**src/rtl/pwm_capture_pkg.sv**
```systemverilog
// Shared types and helpers for the PWM capture block.
package pwm_capture_pkg;

    typedef enum logic [1:0] {
        IDLE = 2'd0,
        HIGH = 2'd1,
        LOW  = 2'd2
    } state_t;

    localparam int DEF_W       = 10;
    localparam int DEF_TIMEOUT = 1023;

    // Increment when enabled, sticking at max_val instead of wrapping.
    function automatic int unsigned sat_inc(input int unsigned cnt,
                                            input int unsigned max_val,
                                            input logic        en);
        int unsigned res;
        res = cnt;
        if (en && (cnt < max_val)) begin
            res = cnt + 1;
        end
        return res;
    endfunction

endpackage

```
**src/rtl/pwm_capture_sync_edge.sv**
```systemverilog
// Brings the asynchronous PWM pin into the clk domain and flags its edges.
module pwm_capture_sync_edge (
    input  logic clk,
    input  logic rst,
    input  logic pin,
    output logic level,
    output logic rise,
    output logic fall
);

    logic sync_p0;
    logic sync_p1;

    // Two-flop synchronizer, then level and edge pulses registered together
    // so level, rise and fall stay aligned for the FSM.
    always_ff @(posedge clk) begin
        if (rst) begin
            sync_p0 <= 1'b0;
            sync_p1 <= 1'b0;
            level   <= 1'b0;
            rise    <= 1'b0;
            fall    <= 1'b0;
        end else begin
            sync_p0 <= pin;
            sync_p1 <= sync_p0;
            level   <= sync_p1;
            rise    <= sync_p1 & ~level;
            fall    <= ~sync_p1 & level;
        end
    end

endmodule

```
**src/rtl/pwm_capture.sv**
```systemverilog
// Measures high time and period of a PWM input in tick units, with a
// stuck-input timeout; results published with a one-cycle valid strobe.
module pwm_capture
    import pwm_capture_pkg::*;
#(
    parameter int W       = DEF_W,
    parameter int TIMEOUT = DEF_TIMEOUT
) (
    input  logic         clk,
    input  logic         rst,
    input  logic         tick,
    input  logic         pwm_in,
    output logic [W-1:0] duty,
    output logic [W-1:0] period,
    output logic         valid,
    output logic         stuck
);

    localparam logic [W-1:0] CNT_MAX = '1;
    localparam logic [W-1:0] TO_LAST = W'(TIMEOUT - 1);

    logic level;
    logic rise;
    logic fall;

    state_t state;
    state_t state_d;

    logic [W-1:0] hi_cnt;
    logic [W-1:0] per_cnt;
    logic [W-1:0] to_cnt;
    logic [W-1:0] hi_cnt_d;
    logic [W-1:0] per_cnt_d;
    logic [W-1:0] to_cnt_d;
    logic [W-1:0] hi_inc;
    logic [W-1:0] per_inc;
    logic [W-1:0] to_inc;
    logic [W-1:0] tick_w;
    logic [W-1:0] duty_d;
    logic [W-1:0] period_d;
    logic         stuck_d;
    logic         valid_d;
    logic         timeout_hit;

    pwm_capture_sync_edge u_sync_edge (
        .clk   (clk),
        .rst   (rst),
        .pin   (pwm_in),
        .level (level),
        .rise  (rise),
        .fall  (fall)
    );

    assign hi_inc  = W'(sat_inc(32'(hi_cnt),  32'(CNT_MAX), tick));
    assign per_inc = W'(sat_inc(32'(per_cnt), 32'(CNT_MAX), tick));
    assign to_inc  = W'(sat_inc(32'(to_cnt),  32'(CNT_MAX), tick));
    assign tick_w  = {{(W-1){1'b0}}, tick};

    // Edges clear to_cnt, so an edge always pre-empts a timeout in the same clk.
    assign timeout_hit = tick && (to_cnt == TO_LAST) && !rise && !fall;

    always_ff @(posedge clk) begin
        if (rst) begin
            state <= IDLE;
        end else begin
            state <= state_d;
        end
    end

    always_comb begin
        state_d = state;
        if (rise) begin
            state_d = HIGH;
        end else if (fall) begin
            if (state == HIGH) begin
                state_d = LOW;
            end
        end else if (timeout_hit) begin
            state_d = IDLE;
        end
    end

    // A tick coincident with an edge is counted into the phase that edge starts.
    always_comb begin
        hi_cnt_d  = hi_cnt;
        per_cnt_d = per_cnt;
        to_cnt_d  = to_inc;
        duty_d    = duty;
        period_d  = period;
        stuck_d   = stuck;
        valid_d   = 1'b0;

        if (rise || fall) begin
            to_cnt_d = '0;
        end else if (timeout_hit) begin
            to_cnt_d = '0;
            duty_d   = level ? CNT_MAX : '0;
            period_d = '0;
            stuck_d  = 1'b1;
            valid_d  = 1'b1;
        end

        case (state)
            IDLE: begin
                if (rise) begin
                    hi_cnt_d  = tick_w;
                    per_cnt_d = tick_w;
                end
            end
            HIGH: begin
                if (rise) begin
                    hi_cnt_d  = tick_w;
                    per_cnt_d = tick_w;
                end else if (fall) begin
                    per_cnt_d = per_inc;
                end else begin
                    hi_cnt_d  = hi_inc;
                    per_cnt_d = per_inc;
                end
            end
            LOW: begin
                if (rise) begin
                    duty_d    = hi_cnt;
                    period_d  = per_cnt;
                    stuck_d   = 1'b0;
                    valid_d   = 1'b1;
                    hi_cnt_d  = tick_w;
                    per_cnt_d = tick_w;
                end else begin
                    per_cnt_d = per_inc;
                end
            end
            default: ;
        endcase
    end

    always_ff @(posedge clk) begin
        if (rst) begin
            hi_cnt  <= '0;
            per_cnt <= '0;
            to_cnt  <= '0;
            duty    <= '0;
            period  <= '0;
            stuck   <= 1'b0;
            valid   <= 1'b0;
        end else begin
            hi_cnt  <= hi_cnt_d;
            per_cnt <= per_cnt_d;
            to_cnt  <= to_cnt_d;
            duty    <= duty_d;
            period  <= period_d;
            stuck   <= stuck_d;
            valid   <= valid_d;
        end
    end

endmodule

```
**config.mk**
```make
export PLATFORM = asap7
export DESIGN_NAME = pwm_capture
export DESIGN_NICKNAME = d
export VERILOG_FILES = /design/src/rtl/pwm_capture_pkg.sv /design/src/rtl/pwm_capture_sync_edge.sv /design/src/rtl/pwm_capture.sv
export SDC_FILE = /design/constraint.sdc
export NUM_CORES = 1
export LEC_CHECK = 0
export ABC_AREA = 1
export BUFFER_PORTS_ARGS = -buffer_cell BUFx2_ASAP7_75t_R
export CORE_MARGIN = 1
export CORE_UTILIZATION = 40
export CORNER = TC
export DETAILED_ROUTE_END_ITERATION = 10
export SLEW_MARGIN = 10
export SYNTH_ARGS = -nofsm -noshare
export SYNTH_HDL_FRONTEND = slang
export SYNTH_SLANG_ARGS = --single-unit
```
**constraint.sdc**
```tcl
# times in ps, capacitances in fF
create_clock -name clk -period 480 [get_ports clk]
set_input_delay 48 -clock clk [delete_from_list [all_inputs] [get_ports clk]]
set_output_delay 48 -clock clk [all_outputs]
set_load 5 [all_outputs]
```
After elaboration in Yosys (flattened, before gate mapping)

Cells that the tools add are included.

Memories kept: 0
Latch bits: 0
Logic and storage cells: 85
Output and inout port bits: 22
Bits of input ports: 4
RAM bits: 0
ROM bits: 0
Register bits after elaboration: 59

Shift-type cells: 0
Add/subtract/negate cells: 3
Reduce and logical (&&, ||, !) cells: 22
$mul: 0
Magnitude comparators: 3
Muxes and demuxes: 29
Div/mod/pow operators: 0
Eq/ne operators: 10
Bitwise gates (word level): 4

Operator list:

| kind                    | number |
|---|---|
| $mux W10                | 15 |
| $pmux W10 S2            | 2 |
| $add A10 B1 Y10 const B | 3 |
| $lt A10 B10 Y1 const B  | 3 |
| $eq A10 B10 Y1 const B  | 1 |
| $mux W1                 | 9 |
| $ne A3 B2 Y1 const B    | 3 |
| $logic_and A1 B1 Y1     | 6 |
| $mux W2                 | 3 |
| $reduce_bool A2 Y1      | 3 |
| $reduce_or A2 Y1        | 3 |
| $ne A2 B1 Y1 const B    | 2 |
| $reduce_and A2 Y1       | 2 |
| $reduce_and A4 Y1       | 1 |
| $ne A3 B1 Y1 const B    | 1 |
| $reduce_and A3 Y1       | 1 |
| $reduce_bool A3 Y1      | 1 |
| $reduce_or A3 Y1        | 1 |
| $and A1 B1 Y1           | 2 |
| $eq A2 B1 Y1 const B    | 1 |
| $eq A2 B2 Y1 const B    | 1 |
| $logic_not A1 Y1        | 2 |
| $logic_not A2 Y1        | 1 |
| $ne A2 B2 Y1 const B    | 1 |
| other kinds (2)         | 3 |

Logic depth before layout (Yosys ltp)

Gate-level depths: netlist of run 1.

Depth after elaboration: 8
Depth in mapped cells: 9
Mapped depth without buffers: 8

Cells and area by module

From an unflattened synthesis of run 1, not the netlist that was laid out.

Cells, all modules: 409
Area total of the unflattened synthesis: 49.178 um^2

By module, submodules not included:

| module                | area an instance (um^2) | cells an instance | times used | seq. area each (um^2) |
|---|---|---|---|---|
| pwm_capture           | 46.160                  | 393               | 1          | 15.746 |
| pwm_capture_sync_edge | 3.018                   | 16                | 1          | 1.458 |

Worst setup path before layout of run 1

OpenSTA, ideal clock, no wires.

Path type: reg2reg
Start: register hi_cnt[0]
End: register hi_cnt[0]
Period minus slack after synthesis: 265.4 ps
Setup time: 20.5 ps
Arrival: 244.9 ps
Setup slack: 214.6 ps
Stages on the path, launching flop included: 8
Path buffers: 0
Data required time: 459.5 ps
Path through: DFFHQNx1 -> NOR2x2 -> NAND3x1 -> NOR2x1 -> AOI21x1 -> OAI21x1 -> AND2x2 -> NOR2x2

Word-level cells in the longest chain between the ends: 5
Elaborated cells between the ends (all ways): 9
Those cells by class: add/sub: 1; order compare: 1; eq/ne: 1; mux: 4; reduce/logical: 2

RTL lines:

| item                     | line                  | text |
|---|---|---|
| start: declaration       | pwm_capture.sv:29     | `logic [W-1:0] hi_cnt;` |
| start signal: assignment | pwm_capture.sv:147    | `hi_cnt <= hi_cnt_d;` |
| $add A10 B1 Y10          | pwm_capture_pkg.sv:20 | `res = cnt + 1;` |
| $mux W10                 | pwm_capture_pkg.sv:19 | `if (en && (cnt < max_val)) begin` |
| $mux W10                 | pwm_capture.sv:114    | `end else if (fall) begin` |
| $mux W10                 | pwm_capture.sv:111    | `if (rise) begin` |
| $pmux W10 S2             | pwm_capture.sv:103    | `case (state)` |

Several ways; a longest one is shown, not always the timed one. The select of a mux whose other input is x is not followed.
A chain may end at the register's enable or synchronous reset.

Worst setup path in the final report of run 1

Start: register to_cnt[0]
End: register to_cnt[0]

Word-level cells in the longest chain between the ends: 5
Elaborated cells between the ends (all ways): 8
Those cells by class: add/sub: 1; order compare: 1; eq/ne: 1; reduce/logical: 5

RTL lines:

| item                                                                   | line               | text |
|---|---|---|
| start: declaration                                                     | pwm_capture.sv:31  | `logic [W-1:0] to_cnt;` |
| start signal: assignment                                               | pwm_capture.sv:149 | `to_cnt <= to_cnt_d;` |
| parallel branches: the longest is 5 deep, another holds $lt A10 B10 Y1 | -                  |  |

Parallel ways; which one is timed is not known.

==> results.md, run 1 <==
* Status: completed
* Fraction of final layout cells with drive strength greater than 1 at 0.193
* Count of buffers inserted at the top-level ports at 25
* Synth warn at 1
* Kind of end point of the critical path: flop
* Unrepaired setup endpoints after global routing: no
* Category of the most critical setup path: reg -> reg
* Levels on crit path at 7
* Worst setup path startpoint: to_cnt[0]$_SDFFE_PP0P_
* Setup tns final at 0 ps
* Endpoint arrival time on the critical path at 358 ps
* Detailed placer's ending HPWL at 565 um
* Number of gates resized after cts at 0
* Global-route wire length before repair at 1320 um
* Worst reg2reg path endpoint: to_cnt[0]$_SDFFE_PP0P_
* Kind of path behind the tightest hold check: in -> reg
* GRT Resource Usage Total at 0.0625
* Minimum setup slack after placement at 166 ps
* Mean instance size in the synthesized netlist at ~0.12 um^2
* Total number of vias at around 2900
* Post-CTS Hold Fix Bufs at 0
* Most frequent standard cell in the layout excluding fill and tap cells: NAND2x1_ASAP7_75t_R
* Core Footprint at 118 um^2
* Power per cell area at 4880 nW/um^2
* Count of routing violations after the opening detailed-route iteration at 62
* Clock Skews at about 3.5 ps
* Least setup slack across all paths after layout at approximately 170 ps
* Netlist cell types at 25
* Fin crit period at between 300 and 400 ps
* Leakage Power at between 40 and 50 nW
* Depth of the most critical reg-to-reg path at 7
* Critical path fanouts, max at 13
* Initial Util at 0.408
* Worst-margin pin slew at roughly 110 ps
* Grt ovf at 0
* Number of violations of the max-capacitance limit at 0
* Insertion delay to the later sink of the worst-skew pair at 61 ps
* Residual antenna-violating net count after detailed routing at 0
* Final routed wirelength across all metal layers at about 780 um
* Startpoint class of the critical path: flop
* Placed cell count at roughly 500
* Y dimension of the die at 13.0 um
* Kind of cell adding the most delay to the critical path: simple AND/OR/NAND/NOR gates
* Maximum number of buffers from clock root to sink at 2
* # H-tree levels at 3
* DIE WIDTH at 13.0 um
* CP bufs+invs at 1
* Critical register-to-register path startpoint: to_cnt[0]$_SDFFE_PP0P_
* # clock sinks at a little under 60
* Number of setup violations in the final report at 0
* Sequential share of the synthesized area at 0.358
* Termination of the worst setup path: to_cnt[0]$_SDFFE_PP0P_
* Number of post-CTS setup repair buffers at 0
* 1st-pass router iterations at 4
* Number of clock buffers inserted by TritonCTS at 9
* Row count at 40
* Most used cells in the layout excluding fill and tap cells: 82 x NAND2x1_ASAP7_75t_R, 65 x INVx1_ASAP7_75t_R, 59 x DFFHQNx1_ASAP7_75t_R, 52 x AOI21x1_ASAP7_75t_R, 39 x NOR2x1_ASAP7_75t_R
* Routed length per placed instance at around 1.5 um
* Diodes inserted at 0
* Clk pin slew, worst setup/hold paths at about 18 ps
* Final-report max-slew violation count at 0
* CTS tree: built
* Relative slew margins at 0.642
* Fin crit share at 0.641
* Critical-path cell list: NOR2x1 > NAND2x2 > NOR2x2 > AOI21x1 > INVx1 > NAND2x1 > AND3x1
* Fmax at about 3300 MHz
* Number of hold-slack violations in the final timing report at 0
* Number of global-route vias before repair at between 2000 and 3000
* Remaining DRCs at 0
* Pin count of the biggest net entering global routing at 28
* Peak supply drop at between 0.002 and 0.0025 V
* Data required time of the worst path at around 530 ps
* Register bit count reported by yosys at slightly below 60
* Crit path largest cell delay at 69 ps
* Routability congestion estimate from global placement at ~0.54
* Area Growth Syn to Fin at 9.31%
* Slowest-stage cell, CP: DFFHQNx1_ASAP7_75t_R
* Fraction of the core area covered by cells at the end of the flow at 0.446
* Slack of the worst reg-to-reg path at approximately 170 ps
* Per-cell via count in the routed design at a little under 6
* Mapped Nets at 407
* Post-Layout Cell Count at between 500 and 600
* Cell count after synthesis at between 400 and 500
* Die area at approximately 170 um^2
* Root buffer cell: BUFx4_ASAP7_75t_R
* Cell area after synthesis at slightly below 50 um^2
* Boundary Pins at 26
* Final layout net count at 434
kinds of logic after synthesis:
logic type / synth area share
DFF: 0.358
buffers and inverters: 0.0885
AOI/OAI and AO/OA: 0.220
and+or+nand+nor: 0.320
xor gates and xnor gates: 0.0133
cells in the mapped netlist:
cell                  number  share of area
BUFx3_ASAP7_75t_R          1         0.0018
NOR2x2_ASAP7_75t_R         9          0.027
AOI211x1_ASAP7_75t_R       1         0.0036
BUFx6f_ASAP7_75t_R         3         0.0091
AOI21x1_ASAP7_75t_R       52           0.13
XNOR2x2_ASAP7_75t_R        1         0.0033
NAND2x1_ASAP7_75t_R       82           0.15
INVx1_ASAP7_75t_R         65          0.059
XOR2x2_ASAP7_75t_R         3          0.010
NAND3x1_ASAP7_75t_R        3          0.010
OA211x2_ASAP7_75t_R        4         0.0097
NOR2x1_ASAP7_75t_R        39          0.071
BUFx2_ASAP7_75t_R          6         0.0091
OAI21x1_ASAP7_75t_R       11          0.027
AO21x1_ASAP7_75t_R        18          0.033
NAND2x2_ASAP7_75t_R        4          0.012
AND2x2_ASAP7_75t_R         8          0.015
INVx5_ASAP7_75t_R          1         0.0021
OR4x1_ASAP7_75t_R          2         0.0042
INVx2_ASAP7_75t_R          4         0.0048
NOR3x1_ASAP7_75t_R         2         0.0067
DFFHQNx1_ASAP7_75t_R      59           0.36
OA21x2_ASAP7_75t_R        10          0.021
AND3x1_ASAP7_75t_R        14          0.025
BUFx4f_ASAP7_75t_R         1         0.0024
worst reg2reg max path, stage by stage, from the launching register on:
cell                  delay, ps
DFFHQNx1_ASAP7_75t_R         69
NOR2x1_ASAP7_75t_R           28
NAND2x2_ASAP7_75t_R          23
NOR2x2_ASAP7_75t_R           23
AOI21x1_ASAP7_75t_R          62
INVx1_ASAP7_75t_R            46
NAND2x1_ASAP7_75t_R          20
AND3x1_ASAP7_75t_R           26
power by group:
| part | internal (W) | leakage [nW] | switching [W] |
|---|---|---|---|
| Clock | 0.0000432 | 1.42 | 0.0000479 |
| Combinational | 0.00000499 | 31.1 | 0.0000121 |
| Sequential | 0.000147 | 12.9 | 0.00000169 |
state kept, by name, summed over array words and instances (netlist names):
signal / count
duty: 10
to_cnt: 10
u_sync_edge.rise: 1
period: 10
state: 2
stuck: 1
per_cnt: 10
hi_cnt: 10
u_sync_edge.sync_p1: 1
u_sync_edge.sync_p0: 1
valid: 1
u_sync_edge.level: 1
u_sync_edge.fall: 1
worst min path at each step:
stage                              startpoint                             end  slack (ps)  depth (start not counted)
2_1_floorplan  u_sync_edge.sync_p0$_SDFF_PP0_  u_sync_edge.sync_p1$_SDFF_PP0_          49                          1
3_3_place_gp   u_sync_edge.sync_p0$_SDFF_PP0_  u_sync_edge.sync_p1$_SDFF_PP0_          49                          1
3_5_place_dp   u_sync_edge.sync_p0$_SDFF_PP0_  u_sync_edge.sync_p1$_SDFF_PP0_          49                          1
4_1_cts                                pwm_in  u_sync_edge.sync_p0$_SDFF_PP0_           4                          2
5_1_grt                                pwm_in  u_sync_edge.sync_p0$_SDFF_PP0_         0.8                          2
6_report                               pwm_in  u_sync_edge.sync_p0$_SDFF_PP0_           6                          2
area by class of cell:
cell class              count  area (um^2)
fillers                   607         65.2
clock buffers              12         1.22
multi-input cells         263         26.6
flip-flops and latches     59         17.2
inverters                  70         3.18
repair buffers             27         2.00
well taps                  80         2.33
routing by layer:
layer / wire length [um] / track usage / up-vias
M5: 30 / 0.0294 / 0
M4: 29 / 0.0182 / 33
M6: 0 / 0 / 0
M3: 373 / 0.120 / 68
M1: - / - / 1305
M2: 346 / 0.141 / 1541
M7: 0 / 0 / -
stage by stage:
stage          cell area, um^2  total power, W  hold WS [ps]
2_1_floorplan             48.1        0.000170          48.9
3_3_place_gp              51.4        0.000171          49.2
3_5_place_dp              51.4        0.000171          49.3
4_1_cts                   52.6        0.000260          3.86
5_1_grt                   52.6        0.000266         0.821
6_report                  52.6        0.000257          6.36
No activity file was read; power rests on OpenSTA's default activity.
==> run 2, diff against run 1 <==
==> constraint.sdc (replaced) <==
# times in ps, capacitances in fF
create_clock -name clk -period 250 [get_ports clk]
set_input_delay 25 -clock clk [delete_from_list [all_inputs] [get_ports clk]]
set_output_delay 25 -clock clk [all_outputs]
set_load 5 [all_outputs]
==> run 2 against run 1 <==
  * Clock power rose to 3.0 times the previous value
  * Sequential share of layout area down 4.0 points
  * Utilization grew 6.2 points
  * Worst hold slack got worse by 4.8 ps
  * Largest cell class unchanged
==> results.md, run 2 (synthesized netlist as in run 1, its figures left out) <==
* Status: completed
* Initial Util at 0.408
* Most frequent standard cell in the layout excluding fill and tap cells: NAND2x1_ASAP7_75t_R
* Final-report max-slew violation count at 0
* Minimum setup slack after placement at -1.60 ps
* Core Footprint at 118 um^2
* Category of the most critical setup path: reg -> reg
* CTS tree: built
* Detailed placer's ending HPWL at between 600 and 700 um
* Fin crit period at about 240 ps
* Fraction of final layout cells with drive strength greater than 1 at 0.319
* Diodes inserted at 0
* Area Growth Syn to Fin at 24.4%
* Crit path largest cell delay at slightly below 70 ps
* Fmax at 4170 MHz
* Count of routing violations after the opening detailed-route iteration at 17
* Worst-margin pin slew at between 90 and 100 ps
* Die area at 168 um^2
* Number of clock buffers inserted by TritonCTS at 9
* Crit path top cell by count: AOI21x1_ASAP7_75t_R
* 1st-pass router iterations at 3
* Routability congestion estimate from global placement at around 0.56
* Kind of end point of the critical path: flop
* Per-cell via count in the routed design at around 5.7
* Post-route standard cell area excluding fillers at between 50 and 60 um^2
* Clk pin slew, worst setup/hold paths at 21 ps
* Number of violations of the max-capacitance limit at 0
* Number of setup violations in the final report at 0
* Insertion delay to the later sink of the worst-skew pair at 62 ps
* Kind of cell adding the most delay to the critical path: simple AND/OR/NAND/NOR gates
* # H-tree levels at 3
* Post-Layout Cell Count at 575
* Grt ovf at 0
* GRT Resource Usage Total at 0.0668
* DIE WIDTH at roughly 13 um
* Most used cells in the layout excluding fill and tap cells: 71 x NAND2x1_ASAP7_75t_R, 64 x INVx1_ASAP7_75t_R, 59 x DFFHQNx1_ASAP7_75t_R, 53 x AOI21x1_ASAP7_75t_R, 53 x BUFx3_ASAP7_75t_R
* Fin crit share at 0.959
* CP bufs+invs at 2
* Number of global-route vias before repair at 3260
* Residual antenna-violating net count after detailed routing at 0
* Root buffer cell: BUFx4_ASAP7_75t_R
* Final layout net count at 494
* Clock Skews at 3.62 ps
* Pin count of the biggest net entering global routing at 21
* Maximum number of buffers from clock root to sink at 2
* Kind of path behind the tightest hold check: in -> reg
* Global-route wire length before repair at about 1400 um
* Routed length per placed instance at approximately 1.4 um
* Row count at 40
* Startpoint class of the critical path: flop
* Setup tns final at 0 ps
* Critical-path cell list: INVx5 > OR4x1 > NOR2x2 > BUFx6f > AOI21x1 > AOI21x1
* Y dimension of the die at 13.0 um
* Placed standard-cell area at ~56 um^2
* Relative slew margins at 0.702
* Boundary Pins at 26
* Fraction of the core area covered by cells at the end of the flow at 0.508
* # clock sinks at 59
* Placed cell count at between 500 and 600
* Critical path fanouts, max at 7
* Peak supply drop at roughly 0.0052 V
* Number of hold-slack violations in the final timing report at 0
* Data required time of the worst path at between 200 and 300 ps
* Count of buffers inserted at the top-level ports at 25
* Final routed wirelength across all metal layers at between 800 and 900 um
* Slowest-stage cell, CP: DFFHQNx1_ASAP7_75t_R
* Remaining DRCs at 0
* Leakage Power at 60.4 nW
* Unrepaired setup endpoints after global routing: yes
* Least setup slack across all paths after layout at ~10 ps
* Endpoint arrival time on the critical path at about 290 ps
* Total number of vias at 3301
* Power per cell area at ~10000 nW/um^2
run 2: cell types whose count changed in the layout (fill, tap and decap cells not counted), sizes merged:
cell	previous run	this run
AOI21	52	53
BUF	39	101
INV	70	71
run 2: stage by stage:
step                      hold WS [ps]  total power, W
final                             1.59        0.000598
after global placement            49.1        0.000336
after floorplan                   32.1        0.000326
after global routing            0.0464        0.000614
after CTS                        0.709        0.000601
after detailed placement          49.2        0.000336
run 2: cell type report:
| type | instances | area, um^2 |
|---|---|---|
| inverters | 70 | 3.19 |
| clock buffers | 15 | 2.16 |
| well taps | 80 | 2.33 |
| clock inverters | 1 | 0.0729 |
| multi-input cells | 264 | 27.4 |
| fillers | 668 | 58.0 |
| repair buffers | 86 | 7.48 |
| flip-flops and latches | 59 | 17.2 |
run 2: final timing paths:
check / slack, ps / endpoint / from / depth (start not counted)
worst max-delay path: 10 / duty[5]$_SDFF_PP0_ / u_sync_edge.rise$_SDFF_PP0_ / 6
worst min-delay path: 2 / state[1]$_SDFFE_PP0P_ / rst / 3
worst max register to register: 10 / duty[5]$_SDFF_PP0_ / u_sync_edge.rise$_SDFF_PP0_ / 6
worst min register to register: 49 / u_sync_edge.sync_p1$_SDFF_PP0_ / u_sync_edge.sync_p0$_SDFF_PP0_ / 1
run 2: routing by layer:
metal	global-route usage	wire length [um]
M4	0.0223	44
M5	0.0215	27
M3	0.136	419
M6	0	0
M2	0.146	338
M7	0	0
run 2: worst min-delay path, cell delays in order:
cell	delay (ps)
BUFx2_ASAP7_75t_R	18
NOR2x1_ASAP7_75t_R	13
AND2x2_ASAP7_75t_R	21
run 2: power breakdown:
group / internal, W / switching, W / total (W)
sequential: 0.000281 / 0.00000218 / 0.000283
combinational: 0.0000165 / 0.0000263 / 0.0000428
clock: 0.000167 / 0.000105 / 0.000272
total: 0.000464 / 0.000133 / 0.000598
run 2: timing repair:
item	CTS	global route
endpoints found under the hold margin	1	0
pin swaps	0	8
setup endpoints to repair	9	36
gates resized for setup	0	4
cloned	1	0
hold buffers	2	0
setup buffers	0	10
==> run 3, diff against run 2 <==
==> constraint.sdc (replaced) <==
# times in ps, capacitances in fF
create_clock -name clk -period 250 [get_ports clk]
set_input_delay 37.5 -clock clk [delete_from_list [all_inputs] [get_ports clk]]
set_output_delay 37.5 -clock clk [all_outputs]
set_load 5 [all_outputs]
==> run 3 against run 2 <==
  * Utilization increased by 0.33 points
  * Combinational power increased by 2%
  * Sequential power about the same
  * Non-clock buffer count increased by 4
  * Final cell count increased by 0.70%
  * Sequential share of layout area decreased by 0.19 points
  * Flip-flop and latch count unchanged
  * Clock skew increased by 0.62 ps
  * Wire length decreased by 0.36%
  * First-iteration DRC count increased by 120%
  * Power increased by 0.36%
  * Maximum frequency decreased by 1.7%
  * Largest cell class unchanged
==> results.md, run 3 (synthesized netlist as in run 1, its figures left out) <==
* Per-cell via count in the routed design at between 5 and 6
* CTS tree: built
* Remaining DRCs at 0
* Area Growth Syn to Fin at 25.2%
* Leakage Power at 61.4 nW
* Boundary Pins at 26
* Number of setup violations in the final report at 0
* Most frequent standard cell in the layout excluding fill and tap cells: NAND2x1_ASAP7_75t_R
* Power per cell area at between 9000 and 10000 nW/um^2
* Peak supply drop at around 0.0069 V
* Clock Skews at 4.24 ps
* Least setup slack across all paths after layout at approximately 6.3 ps
* Data required time of the worst path at 298 ps
* Category of the most critical setup path: reg -> reg
* DIE WIDTH at roughly 13 um
* Worst-margin pin slew at between 80 and 90 ps
* Status: completed
* Final routed wirelength across all metal layers at 826 um
* Routability congestion estimate from global placement at 0.554
* Fin crit period at 244 ps
* Number of hold-slack violations in the final timing report at 0
* Number of clock buffers inserted by TritonCTS at 9
* Insertion delay to the later sink of the worst-skew pair at between 60 and 70 ps
* Number of global-route vias before repair at 3173
* Post-Layout Cell Count at 579
* Initial Util at 0.408
* Unrepaired setup endpoints after global routing: yes
* Endpoint arrival time on the critical path at between 200 and 300 ps
* GRT Resource Usage Total at 0.0645
* Die area at around 170 um^2
* Diodes inserted at 0
* Row count at 40
* Critical path fanouts, max at 7
* Clk pin slew, worst setup/hold paths at approximately 21 ps
* Count of buffers inserted at the top-level ports at 25
* Global-route wire length before repair at between 1000 and 1500 um
* Root buffer cell: BUFx4_ASAP7_75t_R
* Final-report max-slew violation count at 0
* Fin crit share at 0.975
* Relative slew margins at 0.720
* Minimum setup slack after placement at -1.36 ps
* Count of routing violations after the opening detailed-route iteration at 37
* Pin count of the biggest net entering global routing at 21
* Kind of path behind the tightest hold check: in -> reg
* # clock sinks at 59
* Fraction of final layout cells with drive strength greater than 1 at 0.323
* Placed cell count at between 500 and 600
* Final layout net count at about 500
* Total number of vias at 3246
* Fmax at slightly above 4000 MHz
* Core Footprint at roughly 120 um^2
* Detailed placer's ending HPWL at approximately 630 um
* Number of violations of the max-capacitance limit at 0
* Most used cells in the layout excluding fill and tap cells: 72 x NAND2x1_ASAP7_75t_R, 64 x INVx1_ASAP7_75t_R, 59 x DFFHQNx1_ASAP7_75t_R, 56 x BUFx3_ASAP7_75t_R, 53 x AOI21x1_ASAP7_75t_R
* # H-tree levels at 3
* Residual antenna-violating net count after detailed routing at 0
* Y dimension of the die at 13.0 um
* Startpoint class of the critical path: flop
* Kind of end point of the critical path: flop
* Grt ovf at 0
* Routed length per placed instance at about 1.4 um
* 1st-pass router iterations at 2
* Setup tns final at 0 ps
* Maximum number of buffers from clock root to sink at 2
==> run 3: cell count changes in the layout (fill, tap and decap cells not counted) <==
cell	previous run	this run
INVx3_ASAP7_75t_R	1	2
BUFx6f_ASAP7_75t_R	6	7
NAND2x2_ASAP7_75t_R	15	14
BUFx3_ASAP7_75t_R	53	56
INVx6_ASAP7_75t_R	0	1
BUFx2_ASAP7_75t_R	28	26
NAND2x1_ASAP7_75t_R	71	72
==> run 3: path summary, 6_finish.rpt <==
| path | slack (ps) | start | cells past startpoint | end |
|---|---|---|---|---|
| setup / recovery | 6 | u_sync_edge.rise$_SDFF_PP0_ | 6 | duty[7]$_SDFF_PP0_ |
| hold / removal | 11 | pwm_in | 3 | u_sync_edge.sync_p0$_SDFF_PP0_ |
| setup reg to reg | 6 | u_sync_edge.rise$_SDFF_PP0_ | 6 | duty[7]$_SDFF_PP0_ |
| hold reg to reg | 50 | u_sync_edge.sync_p0$_SDFF_PP0_ | 1 | u_sync_edge.sync_p1$_SDFF_PP0_ |
==> run 3: routing by layer <==
layer | vias to the layer above | wire length (um) | global-route usage
M3 | 74 | 418 | 0.137
M1 | 1439 | - | -
M6 | 0 | 0 | 0
M7 | - | 0 | 0
M2 | 1711 | 350 | 0.139
M5 | 0 | 24 | 0.0168
M4 | 22 | 32 | 0.0203
==> run 3: where the power goes <==
group           total, W  switching (W)  internal (W)
Clock           0.000273       0.000113      0.000160
Sequential      0.000283     0.00000220      0.000281
Combinational  0.0000437      0.0000266     0.0000171
==> run 3: critical path: stages, from the launching register on <==
cell                  delay [ps]
DFFHQNx1_ASAP7_75t_R          68
INVx5_ASAP7_75t_R             18
OR4x1_ASAP7_75t_R             46
NOR2x2_ASAP7_75t_R            26
BUFx3_ASAP7_75t_R             28
AOI21x1_ASAP7_75t_R           24
AOI21x1_ASAP7_75t_R           19
==> run 3: layout make-up <==
class                      instances  area (um^2)
inverter                          70         3.19
fill                             638         57.6
tap                               80         2.33
timing repair buffer              90         7.93
multi-input combinational        264         27.3
clock buffer                      13         1.97
clock inverter                     3        0.262
sequential                        59         17.2
==> run 3: what timing repair did <==
action,4_1_cts,5_1_grt
gates cloned,1,0
setup endpoints to repair,5,33
endpoints found under the hold margin,1,0
hold buffers,1,0
gates resized for setup,0,3
setup buffers,0,12
pin swaps,0,7
==> run 3: per-stage QoR <==
step / area (um^2) / hold WS (ps) / total power, W / utilization
floorplan: 48.8 / 44.6 / 0.000326 / -
global placement: 56.7 / 48.9 / 0.000337 / 0.481
detailed placement: 56.7 / 49.6 / 0.000337 / 0.481
CTS: 59.1 / 9.68 / 0.000601 / 0.501
global route: 60.2 / 7.29 / 0.000615 / 0.511
finish: 60.2 / 11.0 / 0.000600 / 0.511
